This run uses the IHP SG13G2 PDK with a modified .lib file. The gates' delay, capacitance and power values were changed, so the results differ from those of the original IHP SG13G2. The other PDK files (.lef, .gds, wire RC) are unchanged.

### src/rtl/bf16_pkg.sv
// Shared constants and stage-1 record for the bfloat16 multiplier back end.
// Pure definitions: no logic, no latency.
// Backpressure: not applicable.
package bf16_pkg;

    localparam int BIAS     = 127;
    localparam int EXP_MAX  = 255;
    localparam logic [15:0] QNAN = 16'h7FC0;

    localparam int FLAG_INVALID   = 3;
    localparam int FLAG_OVERFLOW  = 2;
    localparam int FLAG_UNDERFLOW = 1;
    localparam int FLAG_INEXACT   = 0;

    typedef enum logic [1:0] {
        CLS_NORM = 2'd0,
        CLS_ZERO = 2'd1,
        CLS_INF  = 2'd2,
        CLS_NAN  = 2'd3
    } cls_t;

    typedef struct packed {
        logic               sign;
        logic signed [9:0]  e;
        logic [6:0]         frac;
        logic               guard;
        logic               sticky;
        cls_t               cls;
    } s1_t;

endpackage

### src/rtl/bf16_round_pack.sv
// Round-to-nearest-even, exponent clamp and special-value mux for one result.
// Latency: combinational.
// Backpressure: none; the caller registers the outputs.
module bf16_round_pack
    import bf16_pkg::*;
(
    input  s1_t         s1,
    output logic [15:0] data,
    output logic [3:0]  flags
);

    localparam logic signed [9:0] E_MAX = 10'(EXP_MAX);

    logic              rnd_up;
    logic              carry;
    logic [6:0]        frac_r;
    logic signed [9:0] e_r;

    always_comb begin
        rnd_up          = s1.guard & (s1.sticky | s1.frac[0]);
        {carry, frac_r} = {1'b0, s1.frac} + {7'd0, rnd_up};
        e_r             = s1.e + $signed({9'd0, carry});

        data  = 16'h0000;
        flags = 4'h0;
        if (s1.cls == CLS_NAN) begin
            data                = QNAN;
            flags[FLAG_INVALID] = 1'b1;
        end else if (s1.cls == CLS_INF) begin
            data = {s1.sign, 8'hFF, 7'd0};
        end else if (s1.cls == CLS_ZERO) begin
            data = {s1.sign, 8'h00, 7'd0};
        end else if (e_r >= E_MAX) begin
            data                 = {s1.sign, 8'hFF, 7'd0};
            flags[FLAG_OVERFLOW] = 1'b1;
            flags[FLAG_INEXACT]  = 1'b1;
        end else if (e_r <= 10'sd0) begin
            // No subnormal outputs: anything below the normal range flushes.
            data                  = {s1.sign, 8'h00, 7'd0};
            flags[FLAG_UNDERFLOW] = 1'b1;
            flags[FLAG_INEXACT]   = 1'b1;
        end else begin
            data                = {s1.sign, e_r[7:0], frac_r};
            flags[FLAG_INEXACT] = s1.guard | s1.sticky;
        end
    end

endmodule

### src/rtl/bf16_mul_round_pack.sv
// bfloat16 multiplier back end: normalize, bias-correct, round, clamp, pack.
// Latency: 2 register stages (stage-1 record, then output register).
// Backpressure: valid/ready; in_ready = !v1 | !v2 | out_ready, no bubbles.
module bf16_mul_round_pack
    import bf16_pkg::*;
(
    input  logic        clk,
    input  logic        rst_n,
    input  logic        in_valid,
    output logic        in_ready,
    input  logic [15:0] in_prod,
    input  logic [7:0]  in_a_exp,
    input  logic [7:0]  in_b_exp,
    input  logic        in_a_frac_nz,
    input  logic        in_b_frac_nz,
    input  logic        in_sign,
    output logic        out_valid,
    input  logic        out_ready,
    output logic [15:0] out_data,
    output logic [3:0]  out_flags
);

    logic        v1;
    logic        v2;
    logic        adv2;
    s1_t         s1_d;
    s1_t         s1_q;
    logic [15:0] rp_data;
    logic [3:0]  rp_flags;

    logic        norm;
    logic [9:0]  e_sum;
    logic        a_max, b_max, a_zero, b_zero;

    assign adv2      = !v2 | out_ready;
    assign in_ready  = !v1 | adv2;
    assign out_valid = v2;

    always_comb begin
        norm   = in_prod[15];
        // 10-bit wrap gives the two's-complement value in -127..384.
        e_sum  = {2'b00, in_a_exp} + {2'b00, in_b_exp} + {9'd0, norm} - 10'(BIAS);
        a_max  = (in_a_exp == 8'(EXP_MAX));
        b_max  = (in_b_exp == 8'(EXP_MAX));
        a_zero = (in_a_exp == 8'd0);
        b_zero = (in_b_exp == 8'd0);

        s1_d.sign = in_sign;
        s1_d.e    = $signed(e_sum);
        if (norm) begin
            s1_d.frac   = in_prod[14:8];
            s1_d.guard  = in_prod[7];
            s1_d.sticky = |in_prod[6:0];
        end else begin
            s1_d.frac   = in_prod[13:7];
            s1_d.guard  = in_prod[6];
            s1_d.sticky = |in_prod[5:0];
        end

        if ((a_max & in_a_frac_nz) | (b_max & in_b_frac_nz) |
            (a_max & b_zero) | (b_max & a_zero))
            s1_d.cls = CLS_NAN;
        else if (a_max | b_max)
            s1_d.cls = CLS_INF;
        else if (a_zero | b_zero)
            s1_d.cls = CLS_ZERO;
        else
            s1_d.cls = CLS_NORM;
    end

    always_ff @(posedge clk or negedge rst_n) begin
        if (!rst_n)
            v1 <= 1'b0;
        else if (in_ready)
            v1 <= in_valid;
    end

    always_ff @(posedge clk) begin
        if (in_valid & in_ready)
            s1_q <= s1_d;
    end

    bf16_round_pack u_round_pack (
        .s1    (s1_q),
        .data  (rp_data),
        .flags (rp_flags)
    );

    always_ff @(posedge clk or negedge rst_n) begin
        if (!rst_n) begin
            v2        <= 1'b0;
            out_data  <= 16'h0000;
            out_flags <= 4'h0;
        end else if (adv2) begin
            v2 <= v1;
            if (v1) begin
                out_data  <= rp_data;
                out_flags <= rp_flags;
            end
        end
    end

endmodule

### config.mk
export PLATFORM = ihp-sg13g2
export DESIGN_NAME = bf16_mul_round_pack
export DESIGN_NICKNAME = d
export VERILOG_FILES = /design/src/rtl/bf16_pkg.sv /design/src/rtl/bf16_round_pack.sv /design/src/rtl/bf16_mul_round_pack.sv
export SDC_FILE = /design/constraint.sdc
export NUM_CORES = 1
export LEC_CHECK = 0
export BUFFER_PORTS_ARGS = -buffer_cell sg13g2_buf_4
export CORE_MARGIN = 24
export CORE_UTILIZATION = 37
export DETAILED_ROUTE_END_ITERATION = 10
export LIB_FILES = /design/modified/sg13g2_stdcell_typ_1p20V_25C.lib
export SETUP_SLACK_MARGIN = 0.02
export SYNTH_ARGS = -nofsm -noshare
export SYNTH_HDL_FRONTEND = slang
export SYNTH_SLANG_ARGS = --single-unit
### constraint.sdc
create_clock -name clk -period 1.9 [get_ports clk]
set_input_delay 0.19 -clock clk [delete_from_list [all_inputs] [get_ports clk]]
set_output_delay 0.19 -clock clk [all_outputs]
set_load 0.01 [all_outputs]
### ihp-sg13g2_excerpts/config.mk
# Some lines of ihp-sg13g2/config.mk
# The design's config.mk overrides what is set with ?=.
export DONT_USE_CELLS += \
sg13g2_lgcp_1 \
sg13g2_sighold \
sg13g2_slgcp_1 \
sg13g2_dfrbp_2
export MIN_ROUTING_LAYER    ?= Metal2
export MAX_ROUTING_LAYER    ?= Metal5
### ihp-sg13g2_excerpts/tech.lef
# Some lines of ihp-sg13g2/lef/sg13g2_tech.lef
LAYER Metal2
  TYPE ROUTING ;
  DIRECTION VERTICAL ;
  PITCH 0.48 ;
  WIDTH 0.20 ;
END Metal2
LAYER Metal3
  TYPE ROUTING ;
  DIRECTION HORIZONTAL ;
  PITCH 0.42 ;
  WIDTH 0.20 ;
END Metal3
LAYER Metal4
  TYPE ROUTING ;
  DIRECTION VERTICAL ;
  PITCH 0.48 ;
  WIDTH 0.20 ;
END Metal4
LAYER Metal5
  TYPE ROUTING ;
  DIRECTION HORIZONTAL ;
  PITCH 0.42 ;
  WIDTH 0.20 ;
END Metal5
# Some lines of ihp-sg13g2/lef/sg13g2_stdcell.lef
SITE CoreSite
  CLASS CORE ;
  SIZE 0.48 BY 3.78 ;
END CoreSite
### ihp-sg13g2_excerpts/setRC.tcl
# Some lines of ihp-sg13g2/setRC.tcl
# kohm/um and pF/um, for estimates until the routed wires are extracted.
set_layer_rc -layer Metal2 -resistance 2.53519E-03 -capacitance 1.69121E-04
set_layer_rc -layer Metal3 -resistance 1.54329E-03 -capacitance 1.82832E-04
set_layer_rc -layer Metal4 -resistance 6.31424E-04 -capacitance 1.66454E-04
set_layer_rc -layer Metal5 -resistance 6.84051E-04 -capacitance 8.57431E-05
set_wire_rc -signal -resistance 2.07259E-03 -capacitance 1.73072E-04
set_wire_rc -clock -resistance 2.48603E-03 -capacitance 1.44812E-04
### ihp-sg13g2_excerpts/modified/cells.lib
/* modified .lib: these are not the original PDK's values */
/* Excerpt of the modified library that the flow read. Cells: for some kinds of gate, the type with
   the most total area after synthesis of run 1. It also covers part of the worst setup path after
   layout of run 1. Delay tables are given for some arcs of that path, cut to the rows and columns
   near its slews and loads. Of an arc's conditions, only those that set its delay on the path are
   kept. The other tables are samples, cut to their first index points. Other cells, attributes and
   tables are omitted. */
/* /design/modified/sg13g2_stdcell_typ_1p20V_25C.lib (modified) */
library (sg13g2_stdcell_typ_1p20V_25C) {
  delay_model : table_lookup;
  capacitive_load_unit (1,pf);
  leakage_power_unit : "1pW";
  time_unit : "1ns";
  voltage_unit : "1V";
  input_threshold_pct_fall : 50;
  input_threshold_pct_rise : 50;
  nom_voltage : 1.2;
  output_threshold_pct_fall : 50;
  output_threshold_pct_rise : 50;
  slew_lower_threshold_pct_fall : 20;
  slew_lower_threshold_pct_rise : 20;
  slew_upper_threshold_pct_fall : 80;
  slew_upper_threshold_pct_rise : 80;
  power_lut_template (POWER_7x7ds1) {
    variable_1 : input_transition_time;
    variable_2 : total_output_net_capacitance;
  }
  lu_table_template (TIMING_DELAY_7x7ds1) {
    variable_1 : input_net_transition;
    variable_2 : total_output_net_capacitance;
  }
  power_lut_template (passive_POWER_7x1ds1) {
    variable_1 : input_transition_time;
  }
  cell (sg13g2_a21oi_1) {
    area : 9.072;
    cell_leakage_power : 130.504;
    pin (Y) {
      direction : "output";
      function : "!((A1*A2)+B1)";
    }
    pin (A1) {
      direction : "input";
      capacitance : 0.00367698;
      rise_capacitance : 0.00364282;
      fall_capacitance : 0.00371114;
    }
    pin (A2) {
      direction : "input";
      capacitance : 0.00372038;
      rise_capacitance : 0.0037769;
      fall_capacitance : 0.00366386;
    }
    pin (B1) {
      direction : "input";
      capacitance : 0.00351151;
      rise_capacitance : 0.00359754;
      fall_capacitance : 0.0034255;
    }
  }
  cell (sg13g2_a221oi_1) {
    area : 14.5152;
    pin (Y) {
      direction : "output";
      function : "!((A1*A2)+(B1*B2)+C1)";
      timing () {
        related_pin : "B1";
        timing_sense : negative_unate;
        timing_type : combinational;
        when : "(A1 * !A2 * B2 * !C1)";
        cell_rise (TIMING_DELAY_7x7ds1) {
          index_1 ("0.0186, 0.0966");
          index_2 ("0.001, 0.0234");
          values ( \
            "0.107842, 0.334742", \
            "0.137979, 0.368323" \
          );
        }
      }
    }
    pin (A1) {
      direction : "input";
      capacitance : 0.00361919;
      rise_capacitance : 0.00358832;
      fall_capacitance : 0.00365006;
    }
    pin (A2) {
      direction : "input";
      capacitance : 0.00366301;
      rise_capacitance : 0.00372193;
      fall_capacitance : 0.00360411;
    }
    pin (B1) {
      direction : "input";
      capacitance : 0.00356793;
      rise_capacitance : 0.00355778;
      fall_capacitance : 0.00357808;
    }
    pin (B2) {
      direction : "input";
      capacitance : 0.00368512;
      rise_capacitance : 0.003764;
      fall_capacitance : 0.00360625;
    }
    pin (C1) {
      direction : "input";
      capacitance : 0.0034842;
      rise_capacitance : 0.00357871;
      fall_capacitance : 0.00338968;
    }
  }
  cell (sg13g2_and2_1) {
    area : 9.072;
    cell_leakage_power : 86.6943;
    pin (X) {
      direction : "output";
      function : "(A*B)";
    }
    pin (A) {
      direction : "input";
      capacitance : 0.0031782;
      rise_capacitance : 0.00318046;
      fall_capacitance : 0.00317593;
    }
    pin (B) {
      direction : "input";
      capacitance : 0.00317015;
      rise_capacitance : 0.00323687;
      fall_capacitance : 0.00310343;
    }
  }
  cell (sg13g2_and4_2) {
    area : 16.3296;
    pin (X) {
      direction : "output";
      function : "(A*B*C*D)";
      timing () {
        related_pin : "B";
        timing_sense : positive_unate;
        timing_type : combinational;
        cell_rise (TIMING_DELAY_7x7ds1) {
          index_1 ("0.0186, 0.0966");
          index_2 ("0.001, 0.0468, 0.078");
          values ( \
            "0.155848, 0.25536, 0.30266", \
            "0.186775, 0.286222, 0.333966" \
          );
        }
      }
    }
    pin (A) {
      direction : "input";
      capacitance : 0.00296709;
      rise_capacitance : 0.00295619;
      fall_capacitance : 0.002978;
    }
    pin (B) {
      direction : "input";
      capacitance : 0.00311572;
      rise_capacitance : 0.00316465;
      fall_capacitance : 0.00306681;
    }
    pin (C) {
      direction : "input";
      capacitance : 0.00311299;
      rise_capacitance : 0.00317349;
      fall_capacitance : 0.00305249;
    }
    pin (D) {
      direction : "input";
      capacitance : 0.00312138;
      rise_capacitance : 0.00319364;
      fall_capacitance : 0.00304911;
    }
  }
  cell (sg13g2_buf_1) {
    area : 7.2576;
    cell_leakage_power : 67.2934;
    pin (X) {
      direction : "output";
      function : "A";
      timing () {
        related_pin : "A";
        timing_sense : positive_unate;
        timing_type : combinational;
        cell_rise (TIMING_DELAY_7x7ds1) {
          index_1 ("0.0186, 0.0966, 0.174");
          index_2 ("0.001, 0.0234, 0.039");
          values ( \
            "0.054174, 0.125693, 0.173191", \
            "0.090442, 0.162659, 0.210234", \
            "0.113129, 0.186149, 0.233634" \
          );
        }
      }
    }
    pin (A) {
      direction : "input";
      capacitance : 0.00264817;
      rise_capacitance : 0.00268249;
      fall_capacitance : 0.00261384;
    }
  }
  cell (sg13g2_dfrbpq_1) {
    area : 48.9888;
    cell_leakage_power : 638.145;
    pin (Q) {
      direction : "output";
      function : "IQ";
      timing () {
        related_pin : "CLK";
        timing_sense : non_unate;
        timing_type : rising_edge;
        cell_rise (TIMING_DELAY_7x7ds1) {
          index_1 ("0.0186, 0.0966");
          index_2 ("0.001, 0.0234, 0.039, 0.0648");
          values ( \
            "0.123486, 0.175029, 0.209249, 0.266026", \
            "0.153168, 0.205165, 0.239476, 0.29597" \
          );
        }
      }
    }
    pin (CLK) {
      direction : "input";
      capacitance : 0.00307434;
      rise_capacitance : 0.00329598;
      fall_capacitance : 0.00281577;
      internal_power () {
        rise_power (passive_POWER_7x1ds1) {
          index_1 ("0.0186, 0.0966, 0.174");
          values ( \
            "0.0119305, 0.0115133, 0.0115419" \
          );
        }
      }
    }
    pin (D) {
      direction : "input";
      capacitance : 0.00157578;
      rise_capacitance : 0.00156458;
      fall_capacitance : 0.00158699;
    }
    pin (RESET_B) {
      direction : "input";
      capacitance : 0.00564619;
      rise_capacitance : 0.00565721;
      fall_capacitance : 0.005637;
    }
    ff (IQ,IQN) {
      clear : "RESET_B'";
      clocked_on : "CLK";
      next_state : "D";
    }
  }
  cell (sg13g2_inv_1) {
    area : 5.4432;
    cell_leakage_power : 44.7323;
    pin (Y) {
      direction : "output";
      function : "!(A)";
      timing () {
        related_pin : "A";
        timing_sense : negative_unate;
        timing_type : combinational;
        cell_rise (TIMING_DELAY_7x7ds1) {
          index_1 ("0.0186, 0.0966");
          index_2 ("0.001, 0.0234, 0.039");
          values ( \
            "0.0226212, 0.0933866, 0.140951", \
            "0.0438167, 0.140117, 0.189576" \
          );
        }
      }
    }
    pin (A) {
      direction : "input";
      capacitance : 0.00312552;
      rise_capacitance : 0.00318193;
      fall_capacitance : 0.00306912;
    }
  }
  cell (sg13g2_mux2_1) {
    area : 18.144;
    cell_leakage_power : 192.144;
    pin (X) {
      direction : "output";
      function : "(!S*A0)+(S*A1)";
      timing () {
        related_pin : "A0";
        timing_sense : positive_unate;
        timing_type : combinational;
        cell_rise (TIMING_DELAY_7x7ds1) {
          index_1 ("0.0186, 0.0966, 0.174");
          index_2 ("0.001, 0.0234, 0.039");
          values ( \
            "0.0902045, 0.170837, 0.221519", \
            "0.130753, 0.211765, 0.262558", \
            "0.158346, 0.240378, 0.291334" \
          );
        }
      }
    }
    pin (A0) {
      direction : "input";
      capacitance : 0.00375374;
      rise_capacitance : 0.00381106;
      fall_capacitance : 0.00369641;
    }
    pin (A1) {
      direction : "input";
      capacitance : 0.00389422;
      rise_capacitance : 0.00395132;
      fall_capacitance : 0.00383713;
    }
    pin (S) {
      direction : "input";
      capacitance : 0.00681792;
      rise_capacitance : 0.0068804;
      fall_capacitance : 0.00675544;
    }
  }
  cell (sg13g2_nand2_1) {
    area : 7.2576;
    cell_leakage_power : 61.7467;
    pin (Y) {
      direction : "output";
      function : "!(A*B)";
      internal_power () {
        related_pin : "B";
        rise_power (POWER_7x7ds1) {
          index_1 ("0.0186, 0.0966, 0.174");
          index_2 ("0.001, 0.0234");
          values ( \
            "0.00232096, 0.00249651", \
            "0.00213945, 0.00233454", \
            "0.00227787, 0.00226116" \
          );
        }
      }
    }
    pin (A) {
      direction : "input";
      capacitance : 0.00259734;
      rise_capacitance : 0.00263488;
      fall_capacitance : 0.0025598;
    }
    pin (B) {
      direction : "input";
      capacitance : 0.00268031;
      rise_capacitance : 0.00278643;
      fall_capacitance : 0.00257418;
    }
  }
  cell (sg13g2_nand3_1) {
    area : 9.072;
    pin (Y) {
      direction : "output";
      function : "!(A*B*C)";
      timing () {
        related_pin : "C";
        timing_sense : negative_unate;
        timing_type : combinational;
        cell_fall (TIMING_DELAY_7x7ds1) {
          index_1 ("0.0186, 0.0966");
          index_2 ("0.0234, 0.039");
          values ( \
            "0.182887, 0.271171", \
            "0.212575, 0.301331" \
          );
        }
      }
    }
    pin (A) {
      direction : "input";
      capacitance : 0.00259179;
      rise_capacitance : 0.00262417;
      fall_capacitance : 0.00255942;
    }
    pin (B) {
      direction : "input";
      capacitance : 0.00270854;
      rise_capacitance : 0.00280342;
      fall_capacitance : 0.00261366;
    }
    pin (C) {
      direction : "input";
      capacitance : 0.00268125;
      rise_capacitance : 0.00279023;
      fall_capacitance : 0.00257228;
    }
  }
  cell (sg13g2_nor2_1) {
    area : 7.2576;
    cell_leakage_power : 82.9235;
    pin (Y) {
      direction : "output";
      function : "!(A+B)";
    }
    pin (A) {
      direction : "input";
      capacitance : 0.00334475;
      rise_capacitance : 0.0033134;
      fall_capacitance : 0.0033761;
    }
    pin (B) {
      direction : "input";
      capacitance : 0.00321097;
      rise_capacitance : 0.00329205;
      fall_capacitance : 0.00312987;
    }
  }
  cell (sg13g2_nor3_1) {
    area : 9.072;
    pin (Y) {
      direction : "output";
      function : "!(A+B+C)";
      timing () {
        related_pin : "A";
        timing_sense : negative_unate;
        timing_type : combinational;
        cell_rise (TIMING_DELAY_7x7ds1) {
          index_1 ("0.174, 0.3294");
          index_2 ("0.0234, 0.039, 0.0648");
          values ( \
            "0.318189, 0.452628, 0.674358", \
            "0.35674, 0.493487, 0.715708" \
          );
        }
      }
    }
    pin (A) {
      direction : "input";
      capacitance : 0.00331208;
      rise_capacitance : 0.00326714;
      fall_capacitance : 0.003357;
    }
    pin (B) {
      direction : "input";
      capacitance : 0.00332449;
      rise_capacitance : 0.00331392;
      fall_capacitance : 0.00333507;
    }
    pin (C) {
      direction : "input";
      capacitance : 0.00318864;
      rise_capacitance : 0.0032738;
      fall_capacitance : 0.00310347;
    }
  }
  cell (sg13g2_o21ai_1) {
    area : 9.072;
    cell_leakage_power : 94.98;
    pin (Y) {
      direction : "output";
      function : "!((A1+A2)*B1)";
      timing () {
        related_pin : "A1";
        timing_sense : negative_unate;
        timing_type : combinational;
        cell_rise (TIMING_DELAY_7x7ds1) {
          index_1 ("0.0186, 0.0966, 0.174");
          index_2 ("0.001, 0.0234");
          values ( \
            "0.0447838, 0.14983", \
            "0.0638834, 0.171541", \
            "0.0763023, 0.190123" \
          );
        }
      }
      internal_power () {
        related_pin : "B1";
        rise_power (POWER_7x7ds1) {
          index_1 ("0.0186, 0.0966");
          index_2 ("0.001, 0.0234, 0.039");
          values ( \
            "0.00231303, 0.00301445, 0.00300404", \
            "0.00210356, 0.00269209, 0.00274531" \
          );
        }
      }
    }
    pin (A1) {
      direction : "input";
      capacitance : 0.00350641;
      rise_capacitance : 0.00360275;
      fall_capacitance : 0.00341008;
    }
    pin (A2) {
      direction : "input";
      capacitance : 0.00347422;
      rise_capacitance : 0.00366864;
      fall_capacitance : 0.00327981;
    }
    pin (B1) {
      direction : "input";
      capacitance : 0.00333802;
      rise_capacitance : 0.0034316;
      fall_capacitance : 0.00324443;
    }
  }
  cell (sg13g2_or2_1) {
    area : 9.072;
    cell_leakage_power : 83.8734;
    pin (X) {
      direction : "output";
      function : "(A+B)";
      timing () {
        related_pin : "A";
        timing_sense : positive_unate;
        timing_type : combinational;
        cell_rise (TIMING_DELAY_7x7ds1) {
          index_1 ("0.0186, 0.0966, 0.174");
          index_2 ("0.001, 0.0234, 0.039");
          values ( \
            "0.0445297, 0.0966494, 0.130961", \
            "0.073889, 0.126422, 0.160776", \
            "0.0928226, 0.146043, 0.180364" \
          );
        }
      }
    }
    pin (A) {
      direction : "input";
      capacitance : 0.00283906;
      rise_capacitance : 0.00282819;
      fall_capacitance : 0.00284992;
    }
    pin (B) {
      direction : "input";
      capacitance : 0.00264169;
      rise_capacitance : 0.0027013;
      fall_capacitance : 0.00258206;
    }
  }
  cell (sg13g2_tiehi) {
    area : 7.2576;
    cell_leakage_power : 72.002;
    pin (L_HI) {
      direction : "output";
      function : "1";
    }
  }
  cell (sg13g2_xnor2_1) {
    area : 14.5152;
    cell_leakage_power : 183.081;
    pin (Y) {
      direction : "output";
      function : "!(A^B)";
      timing () {
        related_pin : "B";
        timing_sense : non_unate;
        timing_type : combinational;
        cell_rise (TIMING_DELAY_7x7ds1) {
          index_1 ("0.0186, 0.0966, 0.174");
          index_2 ("0.001, 0.0234");
          values ( \
            "0.0560966, 0.21445", \
            "0.0897725, 0.257305", \
            "0.110893, 0.298091" \
          );
        }
      }
    }
    pin (A) {
      direction : "input";
      capacitance : 0.00567801;
      rise_capacitance : 0.00571153;
      fall_capacitance : 0.00564449;
    }
    pin (B) {
      direction : "input";
      capacitance : 0.00513919;
      rise_capacitance : 0.00516071;
      fall_capacitance : 0.00511768;
    }
  }
}
The following results are with the modified .lib, not the original.
The excerpt's cells in the synthesized netlist of run 1
{ "synth_cells_by_type": {"columns": ["lib_cell", "n", "total_area_um2"], "rows": [
  ["dfrbpq_1", 44, 2155.5],
  ["o21ai_1", 51, 462.7],
  ["nand2_1", 58, 420.9],
  ["xnor2_1", 25, 362.9],
  ["a21oi_1", 27, 244.9],
  ["nor2_1", 21, 152.4],
  ["and2_1", 14, 127.0],
  ["a221oi_1", 7, 101.6],
  ["nand3_1", 11, 99.8],
  ["inv_1", 12, 65.3],
  ["buf_1", 7, 50.8],
  ["nor3_1", 5, 45.4],
  ["or2_1", 5, 45.4],
  ["mux2_1", 2, 36.3],
  ["and4_2", 1, 16.3],
  ["tiehi", 1, 7.3],
  ["other types (16)", 64, 765.6],
  ["all cells", 355, 5160.1]
]} }

Slew, load and delay along the final worst setup path of run 1
With extracted wires. A load is pins plus wire; the timer also models wire resistance, so a delay can differ from the table's value at that load.
{ "layout_path_start": {"path_type": "register to register", "launch_clk_at_ns": 0.2669} }
{ "layout_arcs": {"columns": ["lib_cell", "pins", "edges", "input_wire_delay_ns", "in_slew_ns", "fanout", "load_cap_pF", "arc_delay_ns"], "rows": [
  ["dfrbpq_1", "CLK->Q", "rise->rise", 0.0000, 0.0536, 7, 0.0282, 0.1989],
  ["and4_2", "B->X", "rise->rise", 0.0002, 0.0949, 6, 0.0251, 0.2383],
  ["nand3_1", "C->Y", "rise->fall", 0.0002, 0.0839, 5, 0.0264, 0.2246],
  ["nor3_1", "A->Y", "fall->rise", 0.0002, 0.2224, 5, 0.0242, 0.3368],
  ["nand2_1", "B->Y", "rise->fall", 0.0004, 0.3251, 1, 0.0060, 0.1197],
  ["xnor2_1", "B->Y", "fall->rise", 0.0000, 0.0764, 1, 0.0034, 0.0986],
  ["nand2_1", "B->Y", "rise->fall", 0.0000, 0.0789, 1, 0.0079, 0.0813],
  ["a221oi_1", "B1->Y", "fall->rise", 0.0001, 0.0570, 1, 0.0034, 0.1470]
]} }
{ "layout_capture": {"arrival_ns": 1.7133, "required_time_ns": 2.0499, "path_slack_ns": 0.3366} }

The following results are with the modified .lib, not the original.
==> run_results.csv, run 1 <==
group,metric,value,unit
detailed_routing,wirelength,10700,um
detailed_routing,wl_per_cell,23.3,um
layout,layout.nets,494,
logic_synthesis,synth.area.top_cells,"dfrbpq_1 42%, o21ai_1 9.0%, nand2_1 8.2%",
clock_tree,cts_tree,"done",
timing,setup_tns,0,ps
floorplan,die_x,166,um
pwr,vdd_ir_drop_max,0.00608,V
worst_setup_path,cp_max_fo,7,
logic_synthesis,synth_top_area_share,41.8,%
grt,overflow,0,
worst_setup_path,criticalPathCategory,"reg -> reg",
clock_tree,cts_root_buffer,"buf_4",
hold_path,min_path_type,"in -> reg",
floorplan,start_util,38.5,%
layout,seq_area,2160,um2
placement,numPortBuffers,60,
logic_synthesis,synth_seq_area_share,41.8,%
worst_setup_path,startpoint_type,"register",
timing,tightest_slew,325,ps
logic_synthesis,synthDistinctLibCells,32,
grt,grt_pass1_wl,17000,um
logic_synthesis,ys_seq_elements,44,
run_status,status,"complete, no violations",
layout,num_antenna_cells,0,
logic_synthesis,synthCells,355,
clock_tree,ctsResizeCount,0,
clock_tree,htree_num_levels,3,
grt,grt_max_degree,9,
grt,antenna_found_initial,0,
timing,post-route-period-util,82.3,%
layout,area_growth,23.7,%
timing,finalClockSkew,6.84,ps
placement,placed_cells,444,
placement,gp_congestion,0.505,
logic_synthesis,yosysWarnings,1,
clock_tree,cts_setup_buffers,0,
hold_path,holdPathStages,2,
clock_tree,hold_buffers,0,
timing,hold_violations,0,
detailed_routing,drtIter0Drc,182,
layout,nFillCells,816,
floorplan,dieHeight,166,um
timing,setup_viol,0,
worst_setup_path,r2r_slack,340,ps
worst_setup_path,arrival,1710,ps
timing,slew_headroom,87.0,%
detailed_routing,antenna_left,0,
layout,multi_input_area,2860,um2
floorplan,die_area,27600,um2
timing,maxSlewViolCount,0,
floorplan,io_pins,61,
floorplan,tapCellCount,0,
pwr,power_density,419,nW/um2
grt,track_usage,5.26,%
timing,finalCriticalPeriod,1560,ps
logic_synthesis,syn_area_per_cell,14.5,um2
worst_setup_path,r2r_end,"out_data[14]",
layout,final_cell_mix,"69 x buf_4, 58 x nand2_1, 51 x o21ai_1, 44 x dfrbpq_1, 27 x a21oi_1",
pwr,leakage,551,nW
hold_path,hp-start,"in_valid",
clock_tree,cts_buffers,9,
hold_path,min_to,"v1",
timing,fmax,0.640,GHz
floorplan,rows,30,
floorplan,coreArea,13400,um2
worst_setup_path,end_kind,"register",
layout,drive_gt1_share,15.8,%
layout,utilization,47.7,%
detailed_routing,vias,2726,
timing,rsz0062_at_grt,"no",
layout,final_cells,457,
logic_synthesis,netlist_area,5160,um2
timing,drv_fanout,0,
clock_tree,worstSkewPairLatency,270,ps
clock_tree,cts_buffer_depth,2,
grt,grt_pass1_vias,2777,
detailed_routing,viasPerCell,5.96,
detailed_routing,first_pass_iters,4,
placement,dp_hpwl,8780,um
worst_setup_path,worst_r2r_path_depth,7,
flow_run,maxCapViolations,0,
worst_setup_path,r2r_start,"s1_q[3]",
logic_synthesis,synth_top_cell_by_area,"dfrbpq_1",
worst_setup_path,critPathRequiredTime,2050,ps
layout,final_common_cell,"buf_4",
clock_tree,clock-sinks,44,
detailed_routing,post-route-drc-count,0,
clock_tree,clk_pin_slew,50,ps
how the worst max path moves through the flow:
stage / from / endpoint / slack (ps) / cells past startpoint
after floorplan: s1_q[3] / out_data[10] / 550 / 7
after global placement: in_prod[15] / s1_q[19] / 380 / 9
after detailed placement: in_prod[15] / s1_q[19] / 310 / 9
after CTS: s1_q[3] / out_data[14] / 330 / 7
after global routing: s1_q[3] / out_data[14] / 190 / 7
final: s1_q[3] / out_data[14] / 340 / 7
synth_stat cells:
| master | n |
|---|---|
| a21o_2 | 1 |
| buf_1 | 7 |
| and4_2 | 1 |
| and3_1 | 1 |
| a21o_1 | 6 |
| o21ai_1 | 51 |
| mux2_2 | 1 |
| nand4_1 | 12 |
| and4_1 | 3 |
| or3_1 | 3 |
| mux2_1 | 2 |
| tiehi | 1 |
| nand2b_1 | 5 |
| nand2_1 | 58 |
| nor3_1 | 5 |
| a221oi_1 | 7 |
| nor4_1 | 8 |
| xnor2_1 | 25 |
| buf_4 | 1 |
| dfrbpq_1 | 44 |
| a21oi_1 | 27 |
| nand3_1 | 11 |
| buf_2 | 1 |
| nand3b_1 | 3 |
| nor2_1 | 21 |
| or4_1 | 1 |
| nor2b_1 | 6 |
| xor2_1 | 10 |
| or2_1 | 5 |
| and2_1 | 14 |
| a22oi_1 | 2 |
| inv_1 | 12 |
where the power goes:
part           internal (W)  total (W)  switching, W
clock network      0.000171   0.000393      0.000221
registers           0.00159    0.00171      0.000111
logic              0.000307   0.000577      0.000270
total               0.00207    0.00268      0.000602
cell type report:
cell class,count,area share (%)
multi-input cells,289,44.8
inverters,12,1.02
tie cells,22,2.50
flip-flops and latches,44,33.8
clock buffers,9,2.05
repair buffers,77,15.6
clock inverters,4,0.341
kinds of logic (layout without fill, tap and decap cells):
family	after synthesis	after routing	share of synthesized area, %
and+or+nand+nor	157	157	26.6
DFF	44	44	41.8
xor gates and xnor gates	35	35	9.85
other	1	22	0.141
buffers and inverters	21	102	2.71
muxes	3	3	1.09
AOI/OAI and AO/OA	94	94	17.9
metrics by stage:
stage	hold WS, ps	area (um2)	total power [W]	worst slack [ps]
3_5_place_dp	221	6230	0.00231	312
5_1_grt	68.6	6380	0.00281	188
3_3_place_gp	219	6230	0.00230	377
2_1_floorplan	210	5310	0.00203	554
6_report	82.7	6380	0.00268	337
4_1_cts	67.0	6380	0.00270	334
registers in the layout (all words and copies together), names as in the netlist:
name	cells
out_data	16
out_flags	4
s1_q	22
v1	1
out_valid	1
routing by layer:
layer	routed length [um]	up-vias	share of wire, %	track usage [%]
Metal1	-	1461	-	-
Metal2	5510	1219	52	12.9
Metal3	4930	46	46	8.62
Metal4	214	0	2.0	0
Metal5	0	-	0	0
worst max-delay path: stages, from the launching register on:
cell and delay (ps):
dfrbpq_1 200, and4_2 240, nand3_1 220, nor3_1 340, nand2_1 120, xnor2_1 100, nand2_1 80, a221oi_1 150
Power figures use the tool's default switching activity.
==> run 2: changes to the inputs <==
--- a/config.mk
+++ b/config.mk
@@ -5,6 +5,7 @@
 export SDC_FILE = /design/constraint.sdc
 export NUM_CORES = 1
 export LEC_CHECK = 0
+export ABC_AREA = 1
 export BUFFER_PORTS_ARGS = -buffer_cell sg13g2_buf_4
 export CORE_MARGIN = 24
 export CORE_UTILIZATION = 37
==> constraint.sdc (replaced) <==
create_clock -name clk -period 1.5 [get_ports clk]
set_input_delay 0.15 -clock clk [delete_from_list [all_inputs] [get_ports clk]]
set_output_delay 0.15 -clock clk [all_outputs]
set_load 0.01 [all_outputs]
The following results are with the modified .lib, not the original.
==> run 2 against run 1 <==
Effect of this change: the run now ends with negative setup slack unresolved; worst hold slack worse by 29 ps; first-iteration DRC count is 40% lower; critical path depth is 10 higher; die area is 1.0% lower; sequential share of layout area is 2.0 points lower; core utilization is 3.5 points higher; combinational power is 69% higher; synthesized cell count is 13% higher; maximum frequency is 15% lower; non-clock buffer count is 55 higher; via count is 6.7% higher; largest power group unchanged.
==> run_results.csv, run 2 <==
group,metric,value,unit
floorplan,tapCellCount,0,
worst_setup_path,slowest_delay,180,ps
hold_path,min_path_type,"in -> reg",
floorplan,die_area,27300,um2
grt,antenna_found_initial,0,
worst_setup_path,r2r_start,"s1_q[5]",
worst_setup_path,worst_r2r_path_depth,17,
timing,slew_headroom,85.0,%
logic_synthesis,syn_area_per_cell,12.7,um2
detailed_routing,first_pass_iters,4,
placement,dpl_cell_area,6390,um2
grt,overflow,0,
layout,drive_gt1_share,16.7,%
layout,area_growth,33.6,%
grt,grt_max_degree,9,
floorplan,die_x,165,um
worst_setup_path,crit_slowest_cell,"nand4_1",
timing,finalClockSkew,11.9,ps
logic_synthesis,synth_most_common_cell,"nand2_1",
grt,grt_pass1_vias,2905,
detailed_routing,wl_per_cell,18.9,um
clock_tree,cts_root_buffer,"buf_4",
logic_synthesis,netlist_area,5090,um2
timing,setup_tns,-5320,ps
worst_setup_path,critPathRequiredTime,1680,ps
worst_setup_path,arrival,2020,ps
clock_tree,cts_buffer_depth,2,
pwr,leakage,508,nW
floorplan,coreArea,13300,um2
worst_setup_path,criticalPathCategory,"reg -> reg",
detailed_routing,metal2_length,5600,um
layout,final_area,6790,um2
layout,final_cell_mix,"77 x o21ai_1, 75 x nand2_1, 71 x inv_1, 71 x buf_1, 70 x buf_4",
layout,largest_register,"s1_q",
logic_synthesis,yosysWarnings,1,
layout,largest_reg_flops,22,
detailed_routing,drtIter0Drc,110,
hold_path,holdPathStages,3,
run_status,violations,"negative setup slack",
detailed_routing,post-route-drc-count,0,
clock_tree,clk_pin_slew,60,ps
timing,holdWs,53.8,ps
clock_tree,htree_num_levels,3,
logic_synthesis,ys_seq_elements,44,
worst_setup_path,cp_cell_sequence,"nand3_1 > nor3_2 > buf_1 > nand4_1 > buf_2 > nor2_2 > nand4_1 > nand2_1 > inv_1 > nor2_1 > nand3_1 > nor2_1 > nand3_1 > nand2_2 > buf_1 > nand2_2 > o21ai_1",
detailed_routing,wirelength,10600,um
detailed_routing,antenna_left,0,
timing,tightest_slew,375,ps
grt,track_usage,5.44,%
layout,num_antenna_cells,0,
logic_synthesis,ys_top_cells_by_count,"80 x nand2_1, 77 x o21ai_1, 68 x inv_1",
logic_synthesis,yosys_most_used_dff,"dfrbpq_1",
floorplan,io_pins,61,
run_status,status,"finished with violations",
clock_tree,cts_tree,"done",
grt,grt_pass1_wl,17100,um
worst_setup_path,r2r_end,"out_flags[1]",
pwr,vdd_ir_drop_max,0.0111,V
logic_synthesis,synth_top_area_share,42.4,%
pwr,power_density,549,nW/um2
timing,hold_violations,0,
placement,gp_congestion,0.523,
timing,rsz0062_at_grt,"yes",
logic_synthesis,synth_seq_area_share,42.4,%
timing,fin_ws,-340,ps
timing,fmax,0.544,GHz
placement,dp_hpwl,8560,um
floorplan,dieHeight,165,um
worst_setup_path,r2r_slack,-340,ps
detailed_routing,vias,2910,
detailed_routing,metal3_length,4810,um
clock_tree,clock-sinks,44,
floorplan,start_util,38.3,%
logic_synthesis,synth_top_cell_by_area,"dfrbpq_1",
layout,nFillCells,810,
timing,post-route-period-util,123,%
layout,layout.nets,596,
clock_tree,worstSkewPairLatency,270,ps
layout,top_regs,"s1_q (22), out_data (16), out_flags (4)",
hold_path,hp-start,"in_prod[10]",
flow_run,maxCapViolations,0,
layout,final_common_cell,"o21ai_1",
logic_synthesis,synthDistinctLibCells,28,
logic_synthesis,synth.area.top_cells,"dfrbpq_1 42%, o21ai_1 14%, nand2_1 11%",
detailed_routing,viasPerCell,5.18,
worst_setup_path,crit_top_cell,"nand3_1",
placement,numPortBuffers,60,
worst_setup_path,cp_max_fo,8,
detailed_routing,wl_metal4,221,um
worst_setup_path,end_kind,"register",
timing,setup_viol,18,
worst_setup_path,startpoint_type,"register",
logic_synthesis,synthCells,402,
hold_path,min_to,"s1_q[7]",
timing,drv_fanout,0,
timing,finalCriticalPeriod,1840,ps
floorplan,rows,30,
clock_tree,cts_buffers,9,
timing,maxSlewViolCount,0,
## run 2: changes by cell type in the layout (fill, tap and decap cells not counted), sizes merged, moves of 12 or more
cell	change
a21oi	-23
buf	+57
and2	-12
nor2	+12
nand2	+27
xnor2	-17
inv	+57
o21ai	+26
## run 2: final cells by class
type / instances / area (um2) / share of cell area [%]
Multi-Input combinational cell: 279 / 2510 / 36.9
Clock inverter: 4 / 21.8 / 0.321
Inverter: 69 / 379 / 5.58
Tie cell: 22 / 160 / 2.35
Clock buffer: 12 / 152 / 2.24
Timing Repair Buffer: 132 / 1410 / 20.8
Sequential cell: 44 / 2160 / 31.8
## run 2: layer usage
layer	GRT usage [%]	share of wire [%]
Metal2	13.4	53
Metal3	8.79	45
Metal4	0.0672	2.1
Metal5	0	0
## run 2: timing repair
item	4_1_cts	5_1_grt
pin swaps	14	14
hold buffers	0	1
setup buffers	23	5
gates resized for setup	11	1
endpoints found under the setup margin	18	18
endpoints found under the hold margin	0	1
## run 2: worst max path at each step
stage / from / endpoint / slack, ps / cells after the start
5_1_grt: s1_q[5] / out_flags[1] / -530 / 17
4_1_cts: s1_q[4] / out_data[2] / -270 / 14
3_5_place_dp: s1_q[5] / out_data[1] / -270 / 15
3_3_place_gp: s1_q[5] / out_data[1] / -150 / 15
6_report: s1_q[5] / out_flags[1] / -340 / 17
2_1_floorplan: s1_q[5] / out_data[6] / -130 / 15
## run 2: worst max-delay path, delay by kind of cell (launching register included)
| kind | cells | cell delay (ps) |
|---|---|---|
| and+or+nand+nor | 12 | 1150 |
| AOI/OAI and AO/OA | 1 | 20 |
| buffers and inverters | 4 | 420 |
| DFF | 1 | 150 |
## run 2: power breakdown
group	total, W	switching [W]	internal, W
combinational	0.000974	0.000490	0.000484
clock	0.000542	0.000303	0.000239
sequential	0.00222	0.000120	0.00210
## run 2: cell families (layout without fill, tap and decap cells)
group,Yosys count,in the layout,synth area share (%)
other,1,22,0.143
AND/OR/NAND/NOR,185,185,30.4
multiplexers,1,1,0.357
XOR/XNOR,11,11,3.14
AO/OA/AOI/OAI,82,82,14.7
flip-flops,44,44,42.4
buffers and inverters,78,217,8.85
## run 2: per-stage QoR
stage	total power (W)	setup slack (ps)	util, %	cells
floorplan	0.00273	-134	-	423
global placement	0.00318	-154	48.1	521
detailed placement	0.00320	-270	48.1	521
CTS	0.00376	-274	51.0	560
global route	0.00394	-529	51.1	562
finish	0.00373	-340	51.1	562
